### config.mk
export PLATFORM = ihp-sg13g2
export DESIGN_NAME = mul_issue_sequencer
export DESIGN_NICKNAME = d
export VERILOG_FILES = /design/src/rtl/mul_pkg.sv /design/src/rtl/mul_op_fifo.sv /design/src/rtl/mul_issue_sequencer.sv
export SDC_FILE = /design/constraint.sdc
export NUM_CORES = 1
export LEC_CHECK = 0
export BUFFER_PORTS_ARGS = -buffer_cell sg13g2_buf_2
export CAP_MARGIN = 15
export CORE_MARGIN = 20
export CORE_UTILIZATION = 35
export DETAILED_ROUTE_END_ITERATION = 8
export PLACE_DENSITY_LB_ADDON = 0.2
export SYNTH_ARGS = -nofsm -noshare
export SYNTH_HDL_FRONTEND = slang
export SYNTH_HIERARCHICAL = 1
export SYNTH_SLANG_ARGS = --single-unit
### constraint.sdc
create_clock -name clk -period 2.3 [get_ports clk]
set_clock_uncertainty 0.2 [all_clocks]
set_input_delay 0.115 -clock clk [delete_from_list [all_inputs] [get_ports clk]]
set_output_delay 0.115 -clock clk [all_outputs]
set_load 0.02 [all_outputs]
### src/rtl/mul_pkg.sv
// Shared definitions for the multiplier issue sequencer: operand width,
// sequencer state encoding and the product type.
package mul_pkg;

    localparam int MUL_WIDTH = 32;

    typedef enum logic [2:0] {
        IDLE = 3'd0,
        LOAD = 3'd1,
        RUN  = 3'd2,
        CAPT = 3'd3,
        HOLD = 3'd4
    } mul_state_e;

    typedef logic [2*MUL_WIDTH-1:0] mul_product_t;

endpackage

### src/rtl/mul_op_fifo.sv
// Small synchronous FIFO holding operand pairs ahead of the multiplier.
// The head entry is visible combinationally so the multiplier operands can
// be driven straight from it. The "ready" flag is registered and stays low
// until the first clock after reset release.
module mul_op_fifo #(
    parameter int DW    = 64,
    parameter int DEPTH = 4
) (
    input  logic          clk,
    input  logic          rst_n,
    input  logic          push,
    input  logic [DW-1:0] push_data,
    input  logic          pop,
    output logic [DW-1:0] head,
    output logic          empty,
    output logic          ready
);

    localparam int          AW       = $clog2(DEPTH);
    localparam logic [AW:0] FULL_CNT = (AW+1)'(DEPTH);

    logic [DW-1:0] mem [DEPTH];
    logic [AW-1:0] wr_ptr_q, wr_ptr_d;
    logic [AW-1:0] rd_ptr_q, rd_ptr_d;
    logic [AW:0]   count_q, count_d;
    logic          ready_q, ready_d;
    logic          full;
    logic          do_push;
    logic          do_pop;

    assign full    = (count_q == FULL_CNT);
    assign empty   = (count_q == '0);
    // A pop on the same cycle frees the slot, so a full FIFO may still accept.
    assign do_pop  = pop && !empty;
    assign do_push = push && (!full || do_pop);
    assign head    = mem[rd_ptr_q];
    assign ready   = ready_q;

    // Next-state for pointers, occupancy and the registered not-full flag.
    always_comb begin
        wr_ptr_d = wr_ptr_q;
        rd_ptr_d = rd_ptr_q;
        count_d  = count_q;
        if (do_push) begin
            wr_ptr_d = wr_ptr_q + AW'(1);
        end
        if (do_pop) begin
            rd_ptr_d = rd_ptr_q + AW'(1);
        end
        if (do_push && !do_pop) begin
            count_d = count_q + (AW+1)'(1);
        end else if (!do_push && do_pop) begin
            count_d = count_q - (AW+1)'(1);
        end
        ready_d = (count_d != FULL_CNT);
    end

    // Pointer and flag registers; storage contents need no reset.
    always_ff @(posedge clk or negedge rst_n) begin
        if (!rst_n) begin
            wr_ptr_q <= '0;
            rd_ptr_q <= '0;
            count_q  <= '0;
            ready_q  <= 1'b0;
        end else begin
            wr_ptr_q <= wr_ptr_d;
            rd_ptr_q <= rd_ptr_d;
            count_q  <= count_d;
            ready_q  <= ready_d;
        end
    end

    // One write port per entry, selected by the write pointer.
    for (genvar gi = 0; gi < DEPTH; gi++) begin : g_entry
        always_ff @(posedge clk) begin
            if (do_push && (wr_ptr_q == AW'(gi))) begin
                mem[gi] <= push_data;
            end
        end
    end

endmodule

### src/rtl/mul_issue_sequencer.sv
// Front-end for the sequential shift-add multiplier. Operand pairs are
// buffered in a FIFO, issued one at a time (load pulse, then run until the
// multiplier reports ready), and the product is held on a valid/ready
// result channel. Only one product is ever outstanding.
// Optional feature macro: MUL_TIMEOUT_EN adds a RUN watchdog that drops the
// stuck entry and raises a sticky Err.
module mul_issue_sequencer
    import mul_pkg::*;
#(
    parameter int WIDTH   = MUL_WIDTH,
    parameter int DEPTH   = 4
`ifdef MUL_TIMEOUT_EN
    ,
    parameter int TIMEOUT = 40
`endif
) (
    input  logic               clk,
    input  logic               Reset,
    input  logic               In_Valid,
    output logic               In_Ready,
    input  logic [WIDTH-1:0]   In_Multiplicand,
    input  logic [WIDTH-1:0]   In_Multiplier,
    output logic [WIDTH-1:0]   Mul_Multiplicand,
    output logic [WIDTH-1:0]   Mul_Multiplier,
    output logic               Mul_Load,
    output logic               Mul_Run,
    input  logic               Mul_Ready,
    input  logic [2*WIDTH-1:0] Mul_Product,
    output logic               Res_Valid,
    input  logic               Res_Ready,
    output logic [2*WIDTH-1:0] Res_Product,
    output logic               Busy,
    output logic               Err
);

    logic [2*WIDTH-1:0] fifo_head;
    logic               fifo_empty;
    logic               push;
    logic               pop;

    mul_state_e         state_q, state_d;
    logic               mul_load_q, mul_load_d;
    logic               mul_run_q, mul_run_d;
    logic               run_first_q, run_first_d;
    logic               res_valid_q, res_valid_d;
    logic [2*WIDTH-1:0] res_product_q, res_product_d;

`ifdef MUL_TIMEOUT_EN
    localparam int            TW       = $clog2(TIMEOUT + 1);
    localparam logic [TW-1:0] TMO_LAST = TW'(TIMEOUT - 1);
    logic [TW-1:0]      tmo_cnt_q, tmo_cnt_d;
    logic               err_q, err_d;
`endif

    assign push = In_Valid && In_Ready;

    mul_op_fifo #(
        .DW    (2*WIDTH),
        .DEPTH (DEPTH)
    ) u_fifo (
        .clk       (clk),
        .rst_n     (Reset),
        .push      (push),
        .push_data ({In_Multiplicand, In_Multiplier}),
        .pop       (pop),
        .head      (fifo_head),
        .empty     (fifo_empty),
        .ready     (In_Ready)
    );

    // Head operands go straight to the multiplier; forced to zero when the
    // FIFO is empty so nothing undefined leaks out of reset.
    assign Mul_Multiplicand = fifo_empty ? '0 : fifo_head[2*WIDTH-1:WIDTH];
    assign Mul_Multiplier   = fifo_empty ? '0 : fifo_head[WIDTH-1:0];
    assign Mul_Load         = mul_load_q;
    assign Mul_Run          = mul_run_q;
    assign Res_Valid        = res_valid_q;
    assign Res_Product      = res_product_q;
    assign Busy             = (state_q != IDLE) || !fifo_empty;
`ifdef MUL_TIMEOUT_EN
    assign Err              = err_q;
`else
    assign Err              = 1'b0;
`endif

    // Sequencer next-state; Mul_Load/Mul_Run are computed for the state being
    // entered so that they come out of flops aligned with LOAD/RUN.
    always_comb begin
        state_d       = state_q;
        mul_load_d    = 1'b0;
        mul_run_d     = 1'b0;
        run_first_d   = run_first_q;
        res_valid_d   = res_valid_q;
        res_product_d = res_product_q;
        pop           = 1'b0;
`ifdef MUL_TIMEOUT_EN
        tmo_cnt_d     = tmo_cnt_q;
        err_d         = err_q;
`endif
        case (state_q)
            IDLE: begin
                if (!fifo_empty) begin
                    state_d    = LOAD;
                    mul_load_d = 1'b1;
                end
            end
            LOAD: begin
                state_d     = RUN;
                mul_run_d   = 1'b1;
                run_first_d = 1'b1;
`ifdef MUL_TIMEOUT_EN
                tmo_cnt_d   = '0;
`endif
            end
            RUN: begin
                mul_run_d   = 1'b1;
                run_first_d = 1'b0;
`ifdef MUL_TIMEOUT_EN
                tmo_cnt_d   = tmo_cnt_q + TW'(1);
`endif
                // The done flag may still be left over from the previous
                // operation during the first RUN cycle, so it is not trusted.
                if (!run_first_q && Mul_Ready) begin
                    state_d   = CAPT;
                    mul_run_d = 1'b0;
                end
`ifdef MUL_TIMEOUT_EN
                else if (tmo_cnt_q == TMO_LAST) begin
                    state_d   = IDLE;
                    mul_run_d = 1'b0;
                    err_d     = 1'b1;
                    pop       = 1'b1;
                end
`endif
            end
            CAPT: begin
                state_d       = HOLD;
                res_product_d = Mul_Product;
                res_valid_d   = 1'b1;
                pop           = 1'b1;
            end
            HOLD: begin
                if (Res_Ready) begin
                    state_d     = IDLE;
                    res_valid_d = 1'b0;
                end
            end
            default: begin
                state_d = IDLE;
            end
        endcase
    end

    // Sequencer state and registered outputs.
    always_ff @(posedge clk or negedge Reset) begin
        if (!Reset) begin
            state_q       <= IDLE;
            mul_load_q    <= 1'b0;
            mul_run_q     <= 1'b0;
            run_first_q   <= 1'b0;
            res_valid_q   <= 1'b0;
            res_product_q <= '0;
`ifdef MUL_TIMEOUT_EN
            tmo_cnt_q     <= '0;
            err_q         <= 1'b0;
`endif
        end else begin
            state_q       <= state_d;
            mul_load_q    <= mul_load_d;
            mul_run_q     <= mul_run_d;
            run_first_q   <= run_first_d;
            res_valid_q   <= res_valid_d;
            res_product_q <= res_product_d;
`ifdef MUL_TIMEOUT_EN
            tmo_cnt_q     <= tmo_cnt_d;
            err_q         <= err_d;
`endif
        end
    end

endmodule

==> results of run 1 <==
[layout by cell type, fill, tap and decap left out]
cell type,n
inv_1,8
a21o_1,1
or2_1,2
nor3_1,3
buf_8,3
mux2_1,323
a221oi_1,1
buf_4,3
nand2_1,4
buf_16,57
tielo,1
a21oi_1,5
and3_1,1
a21oi_2,1
buf_2,290
nand2_2,1
nand4_1,2
nand2b_1,7
xnor2_1,4
dfrbpq_1,335
nor3_2,2
mux4_1,64
o21ai_1,6
and2_1,3
nand3_1,2
nor2b_2,2
nor2_1,2
nor2b_1,68
nand3b_1,2
tiehi,256
a22oi_1,1
dlygate4sd3_1,131
buf_1,81
[critical path, cell delays in order (launching register included)]
cell and delay (ns):
dfrbpq_1 0.25, nor2b_2 0.16, nand2_2 0.08, inv_1 0.06, nor2b_1 0.06, a21o_1 0.16
nor3_2 0.11, buf_1 0.24, buf_2 0.24, mux2_1 0.20
[where the power goes]
group          total (W)  switching, W  internal [W]
sequential        0.0130       0.00103        0.0119
combinational    0.00863       0.00365       0.00498
clock            0.00538       0.00178       0.00360
[metrics by stage]
stage | instance area (µm²) | power [W]
2_1_floorplan | 28900 | 0.0191
3_3_place_gp | 31100 | 0.0216
3_5_place_dp | 31100 | 0.0217
4_1_cts | 35800 | 0.0273
5_1_grt | 35800 | 0.0283
6_report | 35800 | 0.0270
[registers in the layout, summed over array words and instances (netlist names)]
name	count
Res_Product	64
run_first_q	1
u_fifo/count_q	3
Mul_Load	1
u_fifo/ready	1
u_fifo/wr_ptr_q	2
Res_Valid	1
u_fifo/rd_ptr_q	2
u_fifo/mem	256
state_q	3
Mul_Run	1
[worst min-delay path by stage]
| stage | startpoint | endpoint | slack, ns | cells after the start |
|---|---|---|---|---|
| 3_5_place_dp | Res_Valid$_DFFE_PN0P_ | Res_Valid$_DFFE_PN0P_ | 0.1 | 2 |
| 2_1_floorplan | Reset | Mul_Load$_DFF_PN0_ | 0.01 | 0 |
| 5_1_grt | In_Valid | u_fifo/wr_ptr_q[0]$_DFFE_PN0P_ | 0.06 | 5 |
| 3_3_place_gp | Mul_Product[10] | Res_Product[10]$_DFFE_PN0P_ | 0.11 | 2 |
| 4_1_cts | In_Valid | u_fifo/wr_ptr_q[0]$_DFFE_PN0P_ | 0.03 | 5 |
| 6_report | In_Valid | u_fifo/wr_ptr_q[0]$_DFFE_PN0P_ | 0.08 | 5 |
[final cells by class]
class                   count  area (µm²)  share of cell area (%)
flip-flops and latches    335       16400                    45.8
tie cells                 257        1870                    5.21
clock inverters             1        5.44                  0.0152
clock buffers              57        2590                    7.22
inverters                   7        38.1                   0.106
repair buffers            508        5470                    15.3
multi-input cells         507        9450                    26.4
[metal layers]
metal / up-vias / routed length [µm] / GRT usage [%]
Metal1: 4905 / - / -
Metal2: 4121 / 26500 / 15.3
Metal3: 26 / 26000 / 12.0
Metal4: 0 / 155 / 0
Metal5: - / 0 / 0
[cells by family (layout without fill, tap and decap cells)]
| family | after synthesis | after routing | share of synthesized area (%) |
|---|---|---|---|
| multiplexers | 387 | 387 | 30.7 |
| XOR/XNOR | 4 | 4 | 0.215 |
| other | 2 | 257 | 0.0536 |
| flip-flops | 335 | 335 | 60.6 |
| buffers and inverters | 71 | 573 | 4.37 |
| AO/OA/AOI/OAI | 15 | 15 | 0.563 |
| AND/OR/NAND/NOR | 101 | 101 | 3.49 |
[timing repair]
action,in CTS,in global routing
endpoints found under the hold margin,329,0
hold buffers,131,0
gates resized for setup,0,0
setup buffers,0,0
==> impl_metrics.tcl, run 1 <==
set metrics [dict create \
    status "complete, no violations" \
    yosys-top-cells-area "dfrbpq_1, mux2_1, mux4_1, nor2b_1, buf_8" \
    arrival_ns 1.84 \
    post-route-util_pct 47.5 \
    p_leak_nw 2790 \
    grt_pass1_wl_um 79300 \
    rsz0062_at_grt "false" \
    core_um2 75500 \
    clk_latency_ns 0.27 \
    fp.dieArea_um2 101000 \
    setup_ws_ns 0.411 \
    ys.flop_type "dfrbpq_1" \
    hpwl_um 39000 \
    drv_fanout 0 \
    drt-initial-drc-count 253 \
    clockRootBuffer "buf_16" \
    r2r_cells 9 \
    max-clock-path-buffers 3 \
    ys_warn_count 4 \
    synth_top_area_share_pct 60.6 \
    finalSetupViolations 0 \
    areaGrowthSynthToFinish_pct 32.4 \
    syn_inst 915 \
    dp_cells 1483 \
    drive_gt1_share_pct 21.5 \
    critPathCaptureType "flop" \
    crit_end "u_fifo/mem[0][14]$_DFFE_PP_" \
    worstPathRequired_ns 2.25 \
    fin_nets 1800 \
    r2r-start "state_q[0]$_DFFE_PN0P_" \
    ff2ff_setup_slack_ns 0.41 \
    routed_wl_um 52700 \
    cp-start-kind "flop" \
    netlist_area_um2 27100 \
    worst_slew_pin_slew_ns 0.335 \
    cts-htree-levels 3 \
    synth_common_cells "dfrbpq_1, mux2_1, nor2b_1" \
    final_cells 1672 \
    viasPerCell 5.41 \
    seq_area_frac_synth_pct 60.6 \
    power.density_nw_per_um2 753 \
    holdWs_ns 0.0776 \
    finalCritPeriodShare_pct 82.1 \
    tap-cell-count 0 \
    cts_tree "done" \
    die_h_um 318 \
    r2r-end "u_fifo/mem[0][14]$_DFFE_PP_" \
    cts_sinks 335 \
    tns_ns 0 \
    hold_class "primary input to flop" \
    port_buffers 265 \
    grt_pass1_vias 10400 \
    cp-startpoint "state_q[0]$_DFFE_PN0P_" \
    avgSynthCellArea_um2 29.6 \
    track_usage_pct 6.76 \
    cap_violations 0 \
    cp_max_fo 8 \
    hold_viol 0 \
    fill_cells 4091 \
    fp-row-count 72 \
    pre_cts_ws_ns 0.402 \
    path_clk_slew_ns 0.02 \
    io_pins 267 \
    max_freq_ghz 0.529 \
    vias 9052 \
    drtPass1Iterations 4 \
    ys_ff_latch 335 \
    yosysMostFrequentCell "dfrbpq_1" \
    yosysTopAreaCell "dfrbpq_1" \
    drc_errors 0 \
    die_x_um 318 \
    numCtsBuffers 51 \
    synthDistinctLibCells 32 \
    grt_start_max_net_pins 9 \
    routedWlPerCell_um 31.5 \
    drtAntennaViolNets 0 \
    antenna_found_initial 0 \
    slew_viol_final 0 \
    antennaDiodeCount 0 \
    fin_crit_ns 1.89 \
    max_slew_margin_pct 86.7 \
    worstSetupPathType "flop to flop" \
    grt.overflow.total 0 \
    gp_congestion 0.588 \
    ir_drop_mv 14.2 \
    start_util_pct 35.8 \
]
No activity file was read; power rests on OpenSTA's default activity.
==> run 2, diff against run 1 <==
==> constraint.sdc (replaced) <==
create_clock -name clk -period 1.7 [get_ports clk]
set_clock_uncertainty 0.2 [all_clocks]
set_input_delay 0.085 -clock clk [delete_from_list [all_inputs] [get_ports clk]]
set_output_delay 0.085 -clock clk [all_outputs]
set_load 0.02 [all_outputs]
==> run 2 against run 1 <==
Effect of this change:
- die area is the same
- global-route usage up 0.077 points
- clock power up 35%
- largest power group unchanged
- critical endpoint is now u_fifo/mem[1][53]$_DFFE_PP_
- highest routed layer unchanged
==> impl_metrics.tcl, run 2 (synthesis results as in run 1) <==
set metrics [dict create \
    status "complete, no violations" \
    grt_pass1_vias 10700 \
    pwr-share-clk_pct 19.7 \
    port_buffers 265 \
    viasPerCell 5.38 \
    p_int_w 0.0281 \
    grt_pass1_wl_um 80400 \
    finalCritPeriodShare_pct 94.5 \
    drv_fanout 0 \
    drt-initial-drc-count 225 \
    power_frac_comb_pct 32.8 \
    fp-row-count 72 \
    core_um2 75500 \
    path_clk_slew_ns 0.02 \
    r2r-end "u_fifo/mem[1][53]$_DFFE_PP_" \
    routedWlPerCell_um 31.5 \
    ff2ff_setup_slack_ns 0.09 \
    areaGrowthSynthToFinish_pct 33.9 \
    die_x_um 318 \
    p_seq_share_pct 47.5 \
    regMostFlops "u_fifo/mem" \
    finalSetupViolations 0 \
    r2r-start "state_q[0]$_DFFE_PN0P_" \
    placed_area_um2 31400 \
    drc_errors 0 \
    fin_nets 1811 \
    worstSetupPathType "flop to flop" \
    max_freq_ghz 0.622 \
    final_common_cell "dfrbpq_1" \
    cp-start-kind "flop" \
    swShare_pct 23.8 \
    fin_crit_ns 1.61 \
    io_pins 267 \
    regArea_um2 16400 \
    cts_sinks 335 \
    min_to "Res_Valid$_DFFE_PN0P_" \
    routed_wl_um 53100 \
    power.density_nw_per_um2 1020 \
    holdWs_ns 0.108 \
    p_sw_w 0.00878 \
    cts_tree "done" \
    r2r_cells 9 \
    p_leak_nw 2770 \
    setup_ws_ns 0.0934 \
    ir_drop_mv 14.3 \
    antennaDiodeCount 0 \
    worstPathRequired_ns 1.65 \
    pre_cts_ws_ns 0.0725 \
    die_h_um 318 \
    hold_viol 0 \
    fp.dieArea_um2 101000 \
    arrival_ns 1.56 \
    drive_gt1_share_pct 23.6 \
    multi_input_area_um2 9460 \
    largest_reg_flops 256 \
    stdcell_area_um2 36200 \
    critPathCaptureType "flop" \
    vias 9060 \
    drtAntennaViolNets 0 \
    clk_latency_ns 0.27 \
    antenna_found_initial 0 \
    rsz0062_at_grt "true" \
    cts-htree-levels 3 \
    slew_viol_final 0 \
    track_usage_pct 6.84 \
    hp-start "Res_Valid$_DFFE_PN0P_" \
    start_util_pct 35.8 \
    hold_path_depth 2 \
    tns_ns 0 \
    clockRootBuffer "buf_16" \
    numCtsBuffers 51 \
    hold_class "flop to flop" \
    grt_start_max_net_pins 9 \
    gp_congestion 0.606 \
    cp_max_fo 8 \
    total_power_w 0.0368 \
    drtPass1Iterations 4 \
    hpwl_um 39100 \
    worst_slew_pin_slew_ns 0.284 \
    cap_violations 0 \
    grt.overflow.total 0 \
    fill_cells 4075 \
    max_slew_margin_pct 88.7 \
    tap-cell-count 0 \
    max-clock-path-buffers 3 \
    layout_common_cells "dfrbpq_1, mux2_1, buf_2" \
]
run 2: cell count changes in the layout (fill, tap and decap cells not counted), moves of 9 or more:
cell	previous run	this run
buf_4	3	19
buf_8	3	13
buf_2	290	299
buf_1	81	56
run 2: layout make-up:
cell class	count	area share [%]
Clock buffer	57	7.14
Clock inverter	1	0.0150
Inverter	7	0.110
Multi-Input combinational cell	507	26.1
Sequential cell	335	45.3
Tie cell	257	5.15
Timing Repair Buffer	519	16.2
run 2: through the flow:
| step | utilization [%] | cells |
|---|---|---|
| finish | 48.0 | 1683 |
| global route | 48.0 | 1683 |
| CTS | 47.9 | 1681 |
| detailed placement | 41.6 | 1491 |
| global placement | 41.6 | 1491 |
| floorplan | - | 1170 |
run 2: worst max-delay path, cell delays in order, from the launching register on:
cell and delay [ns]:
dfrbpq_2 0.18, nor2b_2 0.11, nand2_2 0.07, inv_2 0.04, nor2b_1 0.05, a21o_1 0.15
nor3_2 0.15, buf_4 0.19, buf_4 0.16, mux2_1 0.17
run 2: worst max path at each step:
stage          slack, ns                           start                     endpoint  cells past startpoint
2_1_floorplan      0.009          state_q[0]$_DFFE_PN0P_  u_fifo/mem[1][14]$_DFFE_PP_                     12
3_3_place_gp        0.07          state_q[0]$_DFFE_PN0P_   u_fifo/mem[0][1]$_DFFE_PP_                      9
3_5_place_dp        0.07          state_q[0]$_DFFE_PN0P_   u_fifo/mem[0][7]$_DFFE_PP_                      9
4_1_cts            0.002  u_fifo/rd_ptr_q[0]$_DFFE_PN0P_         Mul_Multiplicand[25]                      5
5_1_grt            -0.03          state_q[0]$_DFFE_PN0P_  u_fifo/mem[1][53]$_DFFE_PP_                      9
6_report            0.09          state_q[0]$_DFFE_PN0P_  u_fifo/mem[1][53]$_DFFE_PP_                      9
run 2: power groups by stage:
stage,clock (W),sequential (W),combinational [W]
floorplan,0,0.0176,0.00832
global placement,0,0.0176,0.0119
detailed placement,0,0.0176,0.0120
CTS,0.00737,0.0175,0.0123
global route,0.00764,0.0178,0.0131
finish,0.00725,0.0175,0.0121
run 2: metal layers:
layer   up-vias  global-route usage (%)  wire (µm)
Metal4        0                       0        153
Metal5        -                       0          0
Metal2     4095                    15.2      26500
Metal3       24                    12.3      26400
Metal1     4941                       -          -
run 2: timing repair:
| item | CTS | global route |
|---|---|---|
| gates resized for setup | 3 | 10 |
| hold buffers | 132 | 0 |
| setup endpoints to repair | 31 | 61 |
| pin swaps | 0 | 2 |
| hold endpoints to repair | 328 | 0 |
| setup buffers | 0 | 2 |
==> run 3, diff against run 2 <==
--- a/config.mk
+++ b/config.mk
@@ -5,9 +5,10 @@
 export SDC_FILE = /design/constraint.sdc
 export NUM_CORES = 1
 export LEC_CHECK = 0
+export ABC_CLOCK_PERIOD_IN_PS = 1700
 export BUFFER_PORTS_ARGS = -buffer_cell sg13g2_buf_2
 export CAP_MARGIN = 15
-export CORE_MARGIN = 20
+export CORE_MARGIN = 18
 export CORE_UTILIZATION = 35
 export DETAILED_ROUTE_END_ITERATION = 8
 export PLACE_DENSITY_LB_ADDON = 0.2
==> run 3 against run 2 <==
Effect of this change:
- non-clock buffer count is the same
- core utilization shrank 0.71 points
- sequential power is essentially flat
- via count grew 0.99%
- global-route usage grew 0.11 points
- hold slack lost 0.0044 ns
- die area shrank 2.5%
- count of clock-buffer cells in the layout is the same
- first-iteration DRC count grew 25%
- sequential share of layout area grew 0.057 points
- critical endpoint is now u_fifo/mem[0][19]$_DFFE_PP_
- largest power group unchanged
==> impl_metrics.tcl, run 3 (synthesis results as in run 1) <==
set metrics [dict create \
    wl_metal3_um 26300 \
    crit_path_max_incr_delay_ns 0.35 \
    tns_ns 0 \
    gr-max-usage-layer "Metal2" \
    pre_cts_ws_ns 0.0470 \
    routedWlPerCell_um 31.6 \
    drv_fanout 0 \
    grt_use_metal3_pct 12.4 \
    stdcell_area_um2 36200 \
    path_clk_slew_ns 0.02 \
    layout_common_cells "dfrbpq_1, mux2_1, buf_2" \
    grt_pass1_vias 10600 \
    clk_latency_ns 0.27 \
    fp-row-count 73 \
    critPathCaptureType "flop" \
    cp_cell_sequence "dlygate4sd3_1 > buf_2 > and2_1 > inv_1 > a21o_1 > nor3_2 > buf_8 > buf_1 > mux2_1" \
    cp_top_family "buffers and inverters" \
    dp_cells 1492 \
    fin_crit_ns 1.64 \
    vias 9150 \
    grt_pass1_wl_um 79300 \
    worst_slew_pin_slew_ns 0.244 \
    drc_errors 0 \
    final_cells 1683 \
    drtPass1Iterations 4 \
    cts-htree-levels 3 \
    worstSetupPathType "primary input to flop" \
    hold_viol 0 \
    cts_sinks 335 \
    grt.metal4_usage_pct 0 \
    wl_metal2_um 26700 \
    use_metal2_pct 15.7 \
    hpwl_um 38700 \
    finalSetupViolations 0 \
    final_common_cell "dfrbpq_1" \
    gp_congestion 0.498 \
    ir_drop_mv 13.9 \
    post-route-util_pct 47.3 \
    drtAntennaViolNets 0 \
    cap_violations 0 \
    setup_ws_ns 0.0565 \
    power.density_nw_per_um2 1020 \
    antennaDiodeCount 0 \
    antenna_found_initial 0 \
    clockRootBuffer "buf_16" \
    status "complete, no violations" \
    viasPerCell 5.44 \
    p_leak_nw 2840 \
    hold_class "flop to flop" \
    cp-start-kind "primary input" \
    slew_viol_final 0 \
    worstPathRequired_ns 1.65 \
    track_usage_pct 6.95 \
    port_buffers 265 \
    tap-cell-count 0 \
    crit_slowest_cell "dlygate4sd3_1" \
    grt_start_max_net_pins 9 \
    rsz0062_at_grt "false" \
    start_util_pct 35.3 \
    placed_area_um2 31400 \
    largest_reg_flops 256 \
    max-clock-path-buffers 3 \
    die_h_um 314 \
    areaGrowthSynthToFinish_pct 33.7 \
    max_slew_margin_pct 90.3 \
    cts_tree "done" \
    numCtsBuffers 51 \
    fp.dieArea_um2 98600 \
    critPathBufInv 5 \
    arrival_ns 1.60 \
    drt-initial-drc-count 282 \
    cp_max_fo 7 \
    core_um2 76600 \
    regMostFlops "u_fifo/mem" \
    routed_wl_um 53200 \
    finalCritPeriodShare_pct 96.7 \
    routed-wl-metal4_um 217 \
    fin_nets 1811 \
    grt.overflow.total 0 \
    die_x_um 314 \
    io_pins 267 \
    drive_gt1_share_pct 23.5 \
    max_freq_ghz 0.608 \
]
==> run 3: cell types whose count changed in the layout (fill, tap and decap cells not counted) <==
| cell | previous run | this run |
|---|---|---|
| dfrbpq_2 | 1 | 2 |
| nor3_1 | 2 | 3 |
| nor3_2 | 3 | 2 |
| buf_8 | 13 | 11 |
| buf_2 | 299 | 301 |
| dfrbpq_1 | 334 | 333 |
| buf_1 | 56 | 57 |
| buf_4 | 19 | 18 |
==> run 3: what timing repair did <==
action,4_1_cts,5_1_grt
setup buffers,0,1
resized for setup,3,16
hold endpoints to repair,336,0
hold buffers,132,0
setup endpoints to repair,26,66
==> run 3: area by class of cell <==
type | instances | area, µm²
Tie cell | 257 | 1870
Fill cell | 4165 | 40400
Multi-Input combinational cell | 507 | 9450
Timing Repair Buffer | 519 | 5820
Inverter | 7 | 39.9
Sequential cell | 335 | 16400
Clock buffer | 57 | 2590
Clock inverter | 1 | 5.44
==> run 3: where the power goes <==
| group | internal [W] | total [W] | switching, W |
|---|---|---|---|
| Sequential | 0.0162 | 0.0175 | 0.00133 |
| Clock | 0.00487 | 0.00728 | 0.00241 |
| Combinational | 0.00699 | 0.0120 | 0.00503 |
| Total | 0.0280 | 0.0368 | 0.00876 |
==> run 3: stage by stage <==
| stage | total power (W) | hold slack [ns] |
|---|---|---|
| floorplan | 0.0259 | -0.0180 |
| global placement | 0.0294 | 0.0777 |
| detailed placement | 0.0295 | 0.0780 |
| CTS | 0.0371 | 0.108 |
| global route | 0.0385 | 0.106 |
| finish | 0.0368 | 0.103 |
==> run 3: layer usage <==
| layer | vias to the layer above | part of all wire [%] |
|---|---|---|
| Metal5 | - | 0 |
| Metal4 | 0 | 0.41 |
| Metal3 | 38 | 49 |
| Metal2 | 4185 | 50 |
| Metal1 | 4927 | - |
==> run 3: worst paths after layout <==
path | start | endpoint | slack (ns) | cells past startpoint
max in group asynchronous | Reset | u_fifo/rd_ptr_q[1]$_DFFE_PN0P_ | 0.58 | 4
max | In_Valid | u_fifo/mem[0][19]$_DFFE_PP_ | 0.06 | 9
min | Res_Valid$_DFFE_PN0P_ | Res_Valid$_DFFE_PN0P_ | 0.10 | 2
min reg2reg | Res_Valid$_DFFE_PN0P_ | Res_Valid$_DFFE_PN0P_ | 0.10 | 2
max reg2reg | state_q[0]$_DFFE_PN0P_ | u_fifo/mem[0][19]$_DFFE_PP_ | 0.11 | 9
min in group asynchronous | Reset | Res_Product[54]$_DFFE_PN0P_ | 0.24 | 2
==> run 3: worst reg2reg max path, stage delays in order, from the launching register on <==
cell and delay (ns):
dfrbpq_2 0.18, nor2b_2 0.11, nand2_2 0.06, inv_2 0.04
nor2b_1 0.05, a21o_1 0.15, nor3_2 0.18, buf_8 0.15
buf_1 0.16, mux2_1 0.19
